`src/rtl/data_mem_arbiter.sv`:
```
// data_mem_arbiter: two-port arbiter/sequencer in front of data_memory.
// Port 0 (MEM stage) has priority; port 1 (debug/DMA loader) is guaranteed a
// slot after STARVE_MAX consecutive denials. Three-stage flow per access:
//   G (grant + register cmd) -> A (drive mem_*, sample rdata) -> D (done pulse)
// A new access may be granted every cycle.
// Optional build macro DMA_ADDR_CHECK_EN: accesses outside [ADDR_LO, ADDR_HI]
// are not issued to memory and complete with err=1.
module data_mem_arbiter #(
  parameter int              AW         = 32,
  parameter int              DW         = 32,
  parameter int              STARVE_MAX = 4,
  parameter logic [AW-1:0]   ADDR_LO    = AW'(32'h7fff_feff),
  parameter logic [AW-1:0]   ADDR_HI    = AW'(32'h7fff_ffff)
) (
  input  logic          clk,
  input  logic          rst_n,
  // port 0: pipeline MEM stage
  input  logic          p0_req,
  input  logic          p0_we,
  input  logic [AW-1:0] p0_addr,
  input  logic [DW-1:0] p0_wdata,
  output logic          p0_gnt,
  output logic          p0_done,
  output logic [DW-1:0] p0_rdata,
  output logic          p0_err,
  // port 1: debug/DMA loader
  input  logic          p1_req,
  input  logic          p1_we,
  input  logic [AW-1:0] p1_addr,
  input  logic [DW-1:0] p1_wdata,
  output logic          p1_gnt,
  output logic          p1_done,
  output logic [DW-1:0] p1_rdata,
  output logic          p1_err,
  // data_memory side
  output logic          mem_we,
  output logic [AW-1:0] mem_addr,
  output logic [DW-1:0] mem_wdata,
  input  logic [DW-1:0] mem_rdata
);

  localparam int         STAGES     = 2;               // A and D behind G
  localparam logic [3:0] STARVE_LIM = 4'(STARVE_MAX);

`ifdef DMA_ADDR_CHECK_EN
  localparam logic ADDR_CHECK = 1'b1;
`else
  // No range check: err is constant 0 and every access is issued.
  localparam logic ADDR_CHECK = 1'b0;
`endif

  typedef struct packed {
    logic          port;   // 0 = port 0, 1 = port 1
    logic          we;
    logic          err;    // out-of-range, suppresses the memory access
    logic [AW-1:0] addr;
    logic [DW-1:0] wdata;
  } cmd_t;

  logic              gnt0, gnt1;
  cmd_t              g_cmd;

  logic [3:0]        starve_cnt_q, starve_cnt_d;
  logic [STAGES-1:0] vld_pipe_q, vld_pipe_d;   // [0] = A occupied, [1] = D occupied
  cmd_t              a_cmd_q, a_cmd_d;
  logic              d_port_q, d_port_d;
  logic              d_err_q, d_err_d;
  logic [DW-1:0]     d_rdata_q, d_rdata_d;

  // Arbitration: port 0 first unless port 1 has waited STARVE_MAX cycles.
  always_comb begin
    gnt0 = rst_n & p0_req & (starve_cnt_q < STARVE_LIM);
    gnt1 = rst_n & p1_req & ~gnt0;
  end

  assign p0_gnt = gnt0;
  assign p1_gnt = gnt1;

  // Select the winning command and tag it with its range-check result.
  always_comb begin
    g_cmd       = '0;
    g_cmd.port  = gnt1;
    g_cmd.we    = gnt1 ? p1_we    : p0_we;
    g_cmd.addr  = gnt1 ? p1_addr  : p0_addr;
    g_cmd.wdata = gnt1 ? p1_wdata : p0_wdata;
    g_cmd.err   = ADDR_CHECK & ((g_cmd.addr < ADDR_LO) | (g_cmd.addr > ADDR_HI));
  end

  // Starvation counter: counts port-1 denials, clears on grant or idle.
  always_comb begin
    starve_cnt_d = starve_cnt_q;
    if (!p1_req || gnt1)
      starve_cnt_d = '0;
    else if (starve_cnt_q < STARVE_LIM)
      starve_cnt_d = starve_cnt_q + 4'd1;
  end

  // Pipeline advance: G -> A holds the cmd (mem_addr/mem_wdata hold when idle),
  // A -> D captures read data or zero for writes and faulted accesses.
  always_comb begin
    vld_pipe_d = {vld_pipe_q[0], gnt0 | gnt1};
    a_cmd_d    = a_cmd_q;
    if (gnt0 | gnt1)
      a_cmd_d = g_cmd;
    d_port_d  = a_cmd_q.port;
    d_err_d   = vld_pipe_q[0] & a_cmd_q.err;
    d_rdata_d = '0;
    if (vld_pipe_q[0] && !a_cmd_q.we && !a_cmd_q.err)
      d_rdata_d = mem_rdata;
  end

  // State registers with synchronous active-low reset; reset discards all in-flight work.
  always_ff @(posedge clk) begin
    if (!rst_n) begin
      starve_cnt_q <= '0;
      vld_pipe_q   <= '0;
      a_cmd_q      <= '0;
      d_port_q     <= 1'b0;
      d_err_q      <= 1'b0;
      d_rdata_q    <= '0;
    end else begin
      starve_cnt_q <= starve_cnt_d;
      vld_pipe_q   <= vld_pipe_d;
      a_cmd_q      <= a_cmd_d;
      d_port_q     <= d_port_d;
      d_err_q      <= d_err_d;
      d_rdata_q    <= d_rdata_d;
    end
  end

  // A-stage memory drive: write strobe only for an issued write.
  always_comb begin
    mem_we    = vld_pipe_q[0] & a_cmd_q.we & ~a_cmd_q.err;
    mem_addr  = a_cmd_q.addr;
    mem_wdata = a_cmd_q.wdata;
  end

  // D-stage completion routed to the owning port; the other port sees zeros.
  always_comb begin
    p0_done  = vld_pipe_q[1] & ~d_port_q;
    p1_done  = vld_pipe_q[1] &  d_port_q;
    p0_rdata = p0_done ? d_rdata_q : '0;
    p1_rdata = p1_done ? d_rdata_q : '0;
    p0_err   = p0_done & d_err_q;
    p1_err   = p1_done & d_err_q;
  end

endmodule

```
`config.mk`:
```
export PLATFORM = ihp-sg13g2
export DESIGN_NAME = data_mem_arbiter
export DESIGN_NICKNAME = d
export VERILOG_FILES = /design/src/rtl/data_mem_arbiter.sv
export SDC_FILE = /design/constraint.sdc
export NUM_CORES = 1
export LEC_CHECK = 0
export BUFFER_PORTS_ARGS = -buffer_cell sg13g2_buf_2
export CAP_MARGIN = 30
export CORE_MARGIN = 17
export CORE_UTILIZATION = 40
export DETAILED_ROUTE_END_ITERATION = 7
export PLACE_DENSITY = 0.78
export SETUP_SLACK_MARGIN = 0.1
export SYNTH_ARGS = -nofsm -noshare
export SYNTH_HDL_FRONTEND = slang
export SYNTH_SLANG_ARGS = --single-unit
export TNS_END_PERCENT = 30
```
`constraint.sdc`:
```
create_clock -name clk -period 1 [get_ports clk]
set_clock_uncertainty 0.05 [all_clocks]
set_input_delay 0.05 -clock clk [delete_from_list [all_inputs] [get_ports clk]]
set_output_delay 0.05 -clock clk [all_outputs]
set_load 0.005 [all_outputs]
```
`ihp-sg13g2_excerpts/config.mk`:
```
# From ihp-sg13g2/config.mk (excerpt)
# A value set with ?= is a default, which the design's own settings replace.
export DONT_USE_CELLS += \
sg13g2_lgcp_1 \
sg13g2_sighold \
sg13g2_slgcp_1 \
sg13g2_dfrbp_2
export MIN_ROUTING_LAYER    ?= Metal2
export MAX_ROUTING_LAYER    ?= Metal5
```
`ihp-sg13g2_excerpts/tech.lef`:
```
# From ihp-sg13g2/lef/sg13g2_tech.lef (excerpt)
LAYER Metal1
  TYPE ROUTING ;
  DIRECTION HORIZONTAL ;
  PITCH 0.42 ;
  WIDTH 0.16 ;
END Metal1
LAYER Metal2
  TYPE ROUTING ;
  DIRECTION VERTICAL ;
  PITCH 0.48 ;
  WIDTH 0.20 ;
END Metal2
LAYER Metal3
  TYPE ROUTING ;
  DIRECTION HORIZONTAL ;
  PITCH 0.42 ;
  WIDTH 0.20 ;
END Metal3
LAYER Metal4
  TYPE ROUTING ;
  DIRECTION VERTICAL ;
  PITCH 0.48 ;
  WIDTH 0.20 ;
END Metal4
LAYER Metal5
  TYPE ROUTING ;
  DIRECTION HORIZONTAL ;
  PITCH 0.42 ;
  WIDTH 0.20 ;
END Metal5
# From ihp-sg13g2/lef/sg13g2_stdcell.lef (excerpt)
SITE CoreSite
  CLASS CORE ;
  SIZE 0.48 BY 3.78 ;
END CoreSite
```
`ihp-sg13g2_excerpts/setRC.tcl`:
```
# From ihp-sg13g2/setRC.tcl (excerpt)
# Resistance in kohm and capacitance in pF, per um of wire. Final timing uses extracted values instead.
set_layer_rc -layer Metal2 -resistance 2.53519E-03 -capacitance 1.69121E-04
set_layer_rc -layer Metal3 -resistance 1.54329E-03 -capacitance 1.82832E-04
set_layer_rc -layer Metal4 -resistance 6.31424E-04 -capacitance 1.66454E-04
set_layer_rc -layer Metal5 -resistance 6.84051E-04 -capacitance 8.57431E-05
set_wire_rc -signal -resistance 2.07259E-03 -capacitance 1.73072E-04
set_wire_rc -clock -resistance 2.48603E-03 -capacitance 1.44812E-04
```
`ihp-sg13g2_excerpts/cells.lib`:
```
/* Parts of the Liberty data used for synthesis and timing (excerpt, values as in the source).
   Cells: for some kinds of gate, the type with the most total area after synthesis of the first
   run. Some cells of the worst setup path after layout of the first run are included. Some of that
   path's arcs have their delay table, with only the index points near the path's slews and loads.
   The other tables are samples, cut to their first index points. Other cells, attributes and tables
   are omitted. */
/* ihp-sg13g2/lib/sg13g2_stdcell_typ_1p20V_25C.lib */
library (sg13g2_stdcell_typ_1p20V_25C) {
  delay_model : table_lookup;
  capacitive_load_unit (1,pf);
  leakage_power_unit : "1pW";
  time_unit : "1ns";
  voltage_unit : "1V";
  nom_temperature : 25;
  nom_voltage : 1.2;
  operating_conditions (sg13g2_stdcell_typ_1p20V_25C) {
    process : 1;
    temperature : 25;
    voltage : 1.2;
  }
  lu_table_template (TIMING_DELAY_7x7ds1) {
    variable_1 : input_net_transition;
    variable_2 : total_output_net_capacitance;
  }
  power_lut_template (passive_POWER_7x1ds1) {
    variable_1 : input_transition_time;
  }
  cell (sg13g2_and2_1) {
    area : 9.072;
    pin (X) {
      direction : "output";
      function : "(A*B)";
      timing () {
        related_pin : "A";
        timing_sense : positive_unate;
        timing_type : combinational;
        cell_rise (TIMING_DELAY_7x7ds1) {
          index_1 ("0.0186, 0.0966, 0.174");
          index_2 ("0.001, 0.0234");
          values ( \
            "0.0662975, 0.135082", \
            "0.0984872, 0.168245", \
            "0.119611, 0.190195" \
          );
        }
      }
    }
    pin (A) {
      direction : "input";
      capacitance : 0.00254256;
    }
    pin (B) {
      direction : "input";
      capacitance : 0.00253612;
    }
  }
  cell (sg13g2_buf_2) {
    area : 9.072;
    pin (X) {
      direction : "output";
      function : "A";
      timing () {
        related_pin : "A";
        timing_sense : positive_unate;
        timing_type : combinational;
        cell_rise (TIMING_DELAY_7x7ds1) {
          index_1 ("0.0186, 0.0966, 0.174");
          index_2 ("0.001, 0.0468");
          values ( \
            "0.0560683, 0.126202", \
            "0.0935084, 0.164723", \
            "0.117733, 0.190429" \
          );
        }
      }
    }
    pin (A) {
      direction : "input";
      capacitance : 0.00261926;
    }
  }
  cell (sg13g2_buf_8) {
    area : 23.5872;
    pin (X) {
      direction : "output";
      function : "A";
      timing () {
        related_pin : "A";
        timing_sense : positive_unate;
        timing_type : combinational;
        cell_rise (TIMING_DELAY_7x7ds1) {
          index_1 ("0.0186, 0.0966, 0.174, 0.3294");
          index_2 ("0.001, 0.1872, 0.312");
          values ( \
            "0.0558704, 0.128711, 0.172578", \
            "0.0936785, 0.167695, 0.211413", \
            "0.118276, 0.194256, 0.23788", \
            "0.153844, 0.234287, 0.277558" \
          );
        }
      }
    }
    pin (A) {
      direction : "input";
      capacitance : 0.00856578;
    }
  }
  cell (sg13g2_dfrbpq_1) {
    area : 48.9888;
    cell_leakage_power : 510.516;
    pin (Q) {
      direction : "output";
      function : "IQ";
      timing () {
        related_pin : "CLK";
        timing_sense : non_unate;
        timing_type : rising_edge;
        cell_rise (TIMING_DELAY_7x7ds1) {
          index_1 ("0.0186, 0.0966, 0.174");
          index_2 ("0.001, 0.0234");
          values ( \
            "0.156312, 0.221556", \
            "0.193883, 0.259702", \
            "0.219552, 0.28525" \
          );
        }
      }
    }
    pin (CLK) {
      direction : "input";
      capacitance : 0.00276968;
      internal_power () {
        rise_power (passive_POWER_7x1ds1) {
          index_1 ("0.0186, 0.0966, 0.174");
          values ( \
            "0.0110468, 0.0106605, 0.0106869" \
          );
        }
      }
    }
    pin (D) {
      direction : "input";
      capacitance : 0.00141962;
    }
    pin (RESET_B) {
      direction : "input";
      capacitance : 0.00508666;
    }
    ff (IQ,IQN) {
      clear : "RESET_B'";
      clocked_on : "CLK";
      next_state : "D";
    }
  }
  cell (sg13g2_nand2b_1) {
    area : 9.072;
    cell_leakage_power : 128.618;
    pin (Y) {
      direction : "output";
      function : "!(!A_N*B)";
    }
    pin (A_N) {
      direction : "input";
      capacitance : 0.00224218;
    }
    pin (B) {
      direction : "input";
      capacitance : 0.00302537;
    }
  }
  cell (sg13g2_nor2b_2) {
    area : 12.7008;
    pin (Y) {
      direction : "output";
      function : "!(A+!B_N)";
      timing () {
        related_pin : "B_N";
        timing_sense : positive_unate;
        timing_type : combinational;
        cell_rise (TIMING_DELAY_7x7ds1) {
          index_1 ("0.0186, 0.0966");
          index_2 ("0.001, 0.0468");
          values ( \
            "0.0785573, 0.213982", \
            "0.116584, 0.252127" \
          );
        }
      }
    }
    pin (A) {
      direction : "input";
      capacitance : 0.00567165;
    }
    pin (B_N) {
      direction : "input";
      capacitance : 0.00268047;
    }
  }
  cell (sg13g2_o21ai_1) {
    area : 9.072;
    cell_leakage_power : 126.64;
    pin (Y) {
      direction : "output";
      function : "!((A1+A2)*B1)";
    }
    pin (A1) {
      direction : "input";
      capacitance : 0.00337155;
    }
    pin (A2) {
      direction : "input";
      capacitance : 0.0033406;
    }
    pin (B1) {
      direction : "input";
      capacitance : 0.00320963;
    }
  }
}
```
* Use of the excerpt's cells after synthesis of the first run *
instances and area
  library cell      number  total area (sq um)
  dfrbpq_1          105     5143.8
  nand2b_1          130     1179.4
  o21ai_1           130     1179.4
  and2_1            100     907.2
  buf_8             13      306.6
  buf_2             27      244.9
  nor2b_2           1       12.7
  other types (17)  169     1520.4
  total             675     10494.5

* Slew, load and delay along the final worst setup path of the first run *
Loads are pin plus wire capacitance. Wire resistance can move a delay away from a plain table lookup.

launch
  kind = register to output
  launch clock arrival = 0.2895 ns

arcs
  library cell  pins      edge in and out  wire delay to the input (ns)  input slew (ns)  fanout  load (pF)  arc delay (ns)  output arrival (ns)
  dfrbpq_1      CLK to Q  rise to rise     0.0000                        0.0288           2       0.0069     0.1784          0.4679
  nor2b_2       B_N to Y  rise to rise     0.0000                        0.0383           2       0.0214     0.1482          0.6162
  buf_8         A to X    rise to rise     0.0003                        0.1034           4       0.0481     0.1142          0.7306
  buf_2         A to X    rise to rise     0.0012                        0.0392           2       0.0094     0.0788          0.8107
  and2_1        A to X    rise to rise     0.0002                        0.0311           1       0.0100     0.0990          0.9098
  buf_2         A to X    rise to rise     0.0002                        0.0520           1       0.0104     0.0866          0.9965

end of the path
  arrival time = 0.9967 ns
  required time = 0.9000 ns
  setup slack = -0.0967 ns

==> results of run 1 <==
[path summary, 6_finish.rpt]
check,slack (ns),startpoint,end
worst max-delay path,-0.1,vld_pipe_q[1]$_SDFF_PN0_,p0_rdata[1]
worst min-delay path,0.003,p0_addr[0],mem_addr[0]$_SDFFE_PN0P_
worst max register to register,0.07,vld_pipe_q[0]$_SDFF_PN0_,d_rdata_q[4]$_SDFF_PN0_
worst min register to register,0.22,d_port_d$_SDFFE_PN0P_,d_port_q$_SDFF_PN0_
[layout by cell type (no fill, tap or decap), types with 2 or more instances in the layout]
master,instances
a21oi_1,66
and2_1,98
and2_2,3
buf_1,32
buf_16,21
buf_2,325
buf_4,6
buf_8,29
dfrbpq_1,104
dlygate4sd3_1,162
inv_1,8
nand2_1,3
nand2b_1,130
nor2_2,2
nor2b_2,2
nor3_1,3
o21ai_1,130
tiehi,105
tielo,3
[cells in the mapped netlist (2+ instances only)]
cell and count:
nor2b_1 2, buf_1 78, a21oi_1 66, buf_4 4, nand2b_1 130, buf_2 27, and2_1 100, dfrbpq_1 105
buf_8 13, nor3_1 3, nand2_1 3, buf_16 3, o21ai_1 130
[sequential cells by signal (all words and copies together), names as in the netlist]
name,cells
mem_addr,32
starve_cnt_q,4
d_port_d,1
a_cmd_q,1
vld_pipe_q,2
d_rdata_q,32
mem_wdata,32
d_port_q,1
[logic make-up after synthesis]
logic type / after synthesis / share of synthesized area (%)
DFF: 105 / 49.01
xor gates and xnor gates: 1 / 0.1383
and+or+nand+nor: 244 / 21.11
AOI/OAI and AO/OA: 197 / 17.05
buffers and inverters: 126 / 12.55
other: 2 / 0.1383
[report_power, final]
group / total, mW / internal [mW] / switching (mW)
logic: 1.64 / 0.982 / 0.656
registers: 6.07 / 5.97 / 0.0968
clock network: 3.70 / 2.41 / 1.29
total: 11.4 / 9.37 / 2.04
[worst reg2reg max path, stage delays in order, from the launching register on]
cell and delay (ns):
dfrbpq_1 0.18, and2_2 0.10, nor2b_2 0.23, buf_2 0.15, and2_1 0.10
[metal layers]
metal / part of all wire (%) / wire (um)
Metal2: 55 / 19440
Metal3: 37 / 13030
Metal4: 7.8 / 2741
Metal5: 0 / 0
[per-stage QoR]
| step | std cells | utilization (%) |
|---|---|---|
| 3_5_place_dp | 1046 | 53.05 |
| 5_1_grt | 1238 | 68.56 |
| 6_report | 1238 | 68.56 |
| 3_3_place_gp | 1046 | 53.05 |
| 4_1_cts | 1237 | 67.96 |
| 2_1_floorplan | 781 | - |
[cell type report]
cell class / instances / area share (%)
multi-input combinational: 442 / 22.97
inverter: 1 / 0.03101
clock inverter: 7 / 0.2171
clock buffer: 17 / 4.269
tie: 108 / 4.465
sequential: 105 / 29.31
timing repair buffer: 558 / 38.74
[timing repair]
item | 4_1_cts | 5_1_grt
cloned | 0 | 0
resized for setup | 50 | 17
hold endpoints to repair | 98 | 0
setup endpoints to repair | 152 | 164
hold buffers | 162 | 0
setup buffers | 5 | 1
pin swaps | 41 | 40
==> flow_metrics.tcl, run 1 <==
set metrics [dict create \
    cp_common_cell "buf_2" \
    synth_area_leaders "dfrbpq_1 (49%), nand2b_1 (11%), o21ai_1 (11%)" \
    maxSlewViolCount 0 \
    critPathTopFamily "buffers and inverters" \
    worstHoldPathCells 4 \
    postSynthCellCount 675 \
    finalSetupViolCount 62 \
    worstMarginPinSlew_ns 0.2208 \
    critPathRequiredTime_ns 0.90 \
    grt.busiest_layer "Metal2" \
    crit_chain "nor2b_2, buf_8, buf_2, and2_1, buf_2" \
    grt_max_degree 17 \
    drive_above_1_share_pct 31.58 \
    grt_pass1_wl_um 49900 \
    metal3_usage_pct 15.21 \
    synth.largest_area_cell "dfrbpq_1" \
    ys_ff_latch 105 \
    post-route-period-util_pct 109.7 \
    fanout_violations 1 \
    clock-root-buffer "buf_8" \
    fin_area_um2 17550 \
    hold_ws_ns 0.003317 \
    post-place-ws_ns 0.04132 \
    use_metal2_pct 31.94 \
    p_total_mw 11.41 \
    grt_usage_pct 11.58 \
    violations "max-fanout violations, negative setup slack" \
    yosys_warnings 1 \
    nFillCells 1111 \
    ys.flop_type "dfrbpq_1" \
    num_vias 6649 \
    taps 0 \
    coreArea_um2 25600 \
    setup_ws_ns -0.09670 \
    fp.dieW_um 196.0 \
    critPathMaxFanout 4 \
    synth_cell_types 24 \
    fin_crit_ns 1.097 \
    finalHoldViolCount 0 \
    yosys.area.top_type_share_pct 49.01 \
    dieHeight_um 196.0 \
    multi_input_area_um2 4032 \
    worst-path-stages 5 \
    first_pass_iters 5 \
    min_path_type "input pin to flop" \
    io_pins 301 \
    p_leak_nw 704.2 \
    grt_pass1_vias 6504 \
    worstSetupPathType "flop to output pin" \
    rsz0062_at_grt "true" \
    max-vdd-ir-drop_uv 13690 \
    synth_area_um2 10490 \
    rows 42 \
    fin_tns_setup_ns -3.202 \
    area_growth_pct 67.27 \
    cts_sinks 105 \
    cp_slowest_cell "dfrbpq_1" \
    gr-total-overflow 0 \
    rr_worst_depth 4 \
    crit_buf_inv 3 \
    antenna_found_initial 0 \
    cts_inserted_buffers 17 \
    avgSynthCellArea_um2 15.55 \
    placed_area_um2 13580 \
    status "complete, but fails checks" \
    cts_tree "done" \
    drc 0 \
    yosysSeqAreaShare_pct 49.01 \
    cp.arrival_ns 1.00 \
    start_util_pct 40.99 \
    clk_pin_slew_worst_paths_ns 0.03 \
    slowest_delay_ns 0.18 \
    critPathLaunchType "flop" \
    fin_nets 1399 \
    cts_max_path_buffers 2 \
    ant_nets 0 \
    die_area_um2 38410 \
    first_iter_violations 439 \
    htree_levels 4 \
    fmax_mhz 911.8 \
    cellPowerDensity_nw_per_um2 650.1 \
    maxSlewHeadroom_pct 91.20 \
    maxCapViolations 0 \
    clkLatencyLatePin_ns 0.29 \
    routedWlPerCell_um 28.45 \
    gp_congestion 0.5738 \
    seqCellArea_um2 5146 \
    end_kind "output pin" \
    num_antenna_cells 0 \
    io_buffers 298 \
    vias_per_cell 5.371 \
    hpwl_um 21850 \
    use_metal4_pct 1.290 \
    drt-total-wl_um 35220 \
]
(Power assumes the default switching activity.)
==> inputs of run 2 (changes only) <==
GPL_TIMING_DRIVEN = 0   (was unset)
==> flow_metrics.tcl, run 2 (synthesis gave the netlist of run 1 again) <==
set metrics [dict create \
    grt_pass1_vias 7040 \
    coreArea_um2 25600 \
    fp.dieW_um 196.0 \
    switching_power_mw 2.107 \
    fin_crit_ns 1.111 \
    drc 0 \
    area_growth_pct 82.37 \
    p_clk_share_pct 31.4 \
    vias_per_cell 5.371 \
    clkLatencyLatePin_ns 0.29 \
    drt-metal2-wl_um 21030 \
    grt_pass1_wl_um 55880 \
    cts_inserted_buffers 17 \
    cts_sinks 105 \
    seqPwrFrac_pct 51.9 \
    clock-root-buffer "buf_8" \
    io_pins 301 \
    die_area_um2 38410 \
    violations "max-fanout violations, negative setup slack" \
    finalHoldViolCount 0 \
    dieHeight_um 196.0 \
    maxSlewHeadroom_pct 90.98 \
    rows 42 \
    io_buffers 295 \
    final_cell_mix "buf_2 (317), dlygate4sd3_1 (170), nand2b_1 (130), o21ai_1 (130), buf_1 (111)" \
    drive_above_1_share_pct 30.24 \
    final_common_cell "buf_2" \
    fin_nets 1497 \
    first_pass_iters 4 \
    num_antenna_cells 0 \
    final_util_pct 74.74 \
    htree_levels 4 \
    gr-total-overflow 0 \
    grt_max_degree 17 \
    rsz0062_at_grt "true" \
    drt-total-wl_um 38700 \
    cp.arrival_ns 1.01 \
    taps 0 \
    p_int_mw 9.590 \
    maxCapViolations 0 \
    num_vias 7176 \
    dr_wl_metal3_um 14750 \
    first_iter_violations 492 \
    post-place-ws_ns -0.4118 \
    wl_metal4_um 2920 \
    post-route-period-util_pct 111.1 \
    ant_nets 0 \
    finalSetupViolCount 69 \
    cellPowerDensity_nw_per_um2 611.2 \
    p_leak_nw 639.3 \
    setup_ws_ns -0.1112 \
    start_util_pct 40.99 \
    nFillCells 1003 \
    critPathLaunchType "flop" \
    critPathRequiredTime_ns 0.90 \
    hpwl_um 24040 \
    worstSetupPathType "flop to output pin" \
    cts_max_path_buffers 2 \
    power.combinational.fraction_pct 16.7 \
    gp_congestion 0.5819 \
    min_path_type "input pin to flop" \
    max-vdd-ir-drop_uv 14750 \
    clk_pin_slew_worst_paths_ns 0.03 \
    antenna_found_initial 0 \
    fanout_violations 1 \
    end_kind "output pin" \
    cts_tree "done" \
    maxSlewViolCount 0 \
    status "complete, but fails checks" \
    fmax_mhz 899.9 \
    switching_share_pct 18.01 \
    worstMarginPinSlew_ns 0.2262 \
    grt_usage_pct 12.93 \
    critPathMaxFanout 8 \
    routedWlPerCell_um 28.97 \
]
## run 2: cell count changes in the layout (fill, tap and decap cells not counted), sizes merged
cell | previous run | this run
buf | 413 | 503
dlygate4sd3 | 162 | 170
## run 2: final timing paths
path                            slack (ns)  cells past startpoint                         to                         start
worst max-delay path                 -0.11                      6                p1_rdata[7]           d_port_q$_SDFF_PN0_
worst min-delay path                  0.03                      5   mem_addr[0]$_SDFFE_PN0P_                        p0_req
worst max register to register       -0.07                      8  mem_addr[24]$_SDFFE_PN0P_  starve_cnt_q[3]$_SDFFE_PP0N_
worst min register to register        0.22                      2        d_port_q$_SDFF_PN0_         d_port_d$_SDFFE_PN0P_
## run 2: area by class of cell
cell class / instances / area (um^2) / share of cell area, %
buffer: 125 / 1649 / 8.618
clock buffer: 17 / 749.3 / 3.915
clock inverter: 7 / 38.10 / 0.1991
inverter: 1 / 5.443 / 0.02844
multi-input combinational: 442 / 4035 / 21.08
sequential: 105 / 5149 / 26.91
tie: 108 / 783.8 / 4.096
timing repair buffer: 531 / 6728 / 35.15
## run 2: what timing repair did
action,4_1_cts,5_1_grt
setup endpoints to repair,156,155
gates resized for setup,104,17
hold buffers,170,0
hold endpoints to repair,98,0
gates cloned,0,0
pin swaps,64,33
setup buffers,13,2
## run 2: critical path, stage by stage, from the launching register on
cell      delay [ns]
dfrbpq_2        0.19
and2_1          0.11
buf_8           0.09
buf_16          0.07
buf_16          0.07
and2_1          0.11
buf_2           0.09
## run 2: through the flow
| stage | TNS (ns) | power [mW] | instance area, um^2 | hold slack, ns | instances |
|---|---|---|---|---|---|
| 3_5_place_dp | -16.70 | 7.324 | 14310 | 0.1509 | 1127 |
| 6_report | -4.847 | 11.70 | 19140 | 0.03309 | 1336 |
| 3_3_place_gp | 0 | 7.249 | 13940 | 0.1505 | 1076 |
| 4_1_cts | -5.884 | 11.60 | 18930 | 0.01712 | 1334 |
| 5_1_grt | -10.76 | 12.05 | 19140 | 0.01865 | 1336 |
| 2_1_floorplan | 0 | 6.742 | 11260 | 0.08654 | 781 |
## run 2: power by group through the flow
| stage | combinational, mW | clock (mW) | sequential, mW |
|---|---|---|---|
| 6_report | 1.96 | 3.67 | 6.07 |
| 5_1_grt | 2.09 | 3.88 | 6.08 |
| 3_5_place_dp | 1.22 | 0 | 6.10 |
| 2_1_floorplan | 0.670 | 0 | 6.07 |
| 3_3_place_gp | 1.16 | 0 | 6.09 |
| 4_1_cts | 1.83 | 3.72 | 6.05 |
## run 2: layer usage
layer / share of wire, % / global-route usage (%) / vias to the layer above
Metal3: 38 / 17.33 / 366
Metal5: 0.0078 / 0 / -
Metal4: 7.5 / 1.832 / 2
Metal2: 54 / 34.84 / 3366
Metal1: - / - / 3442
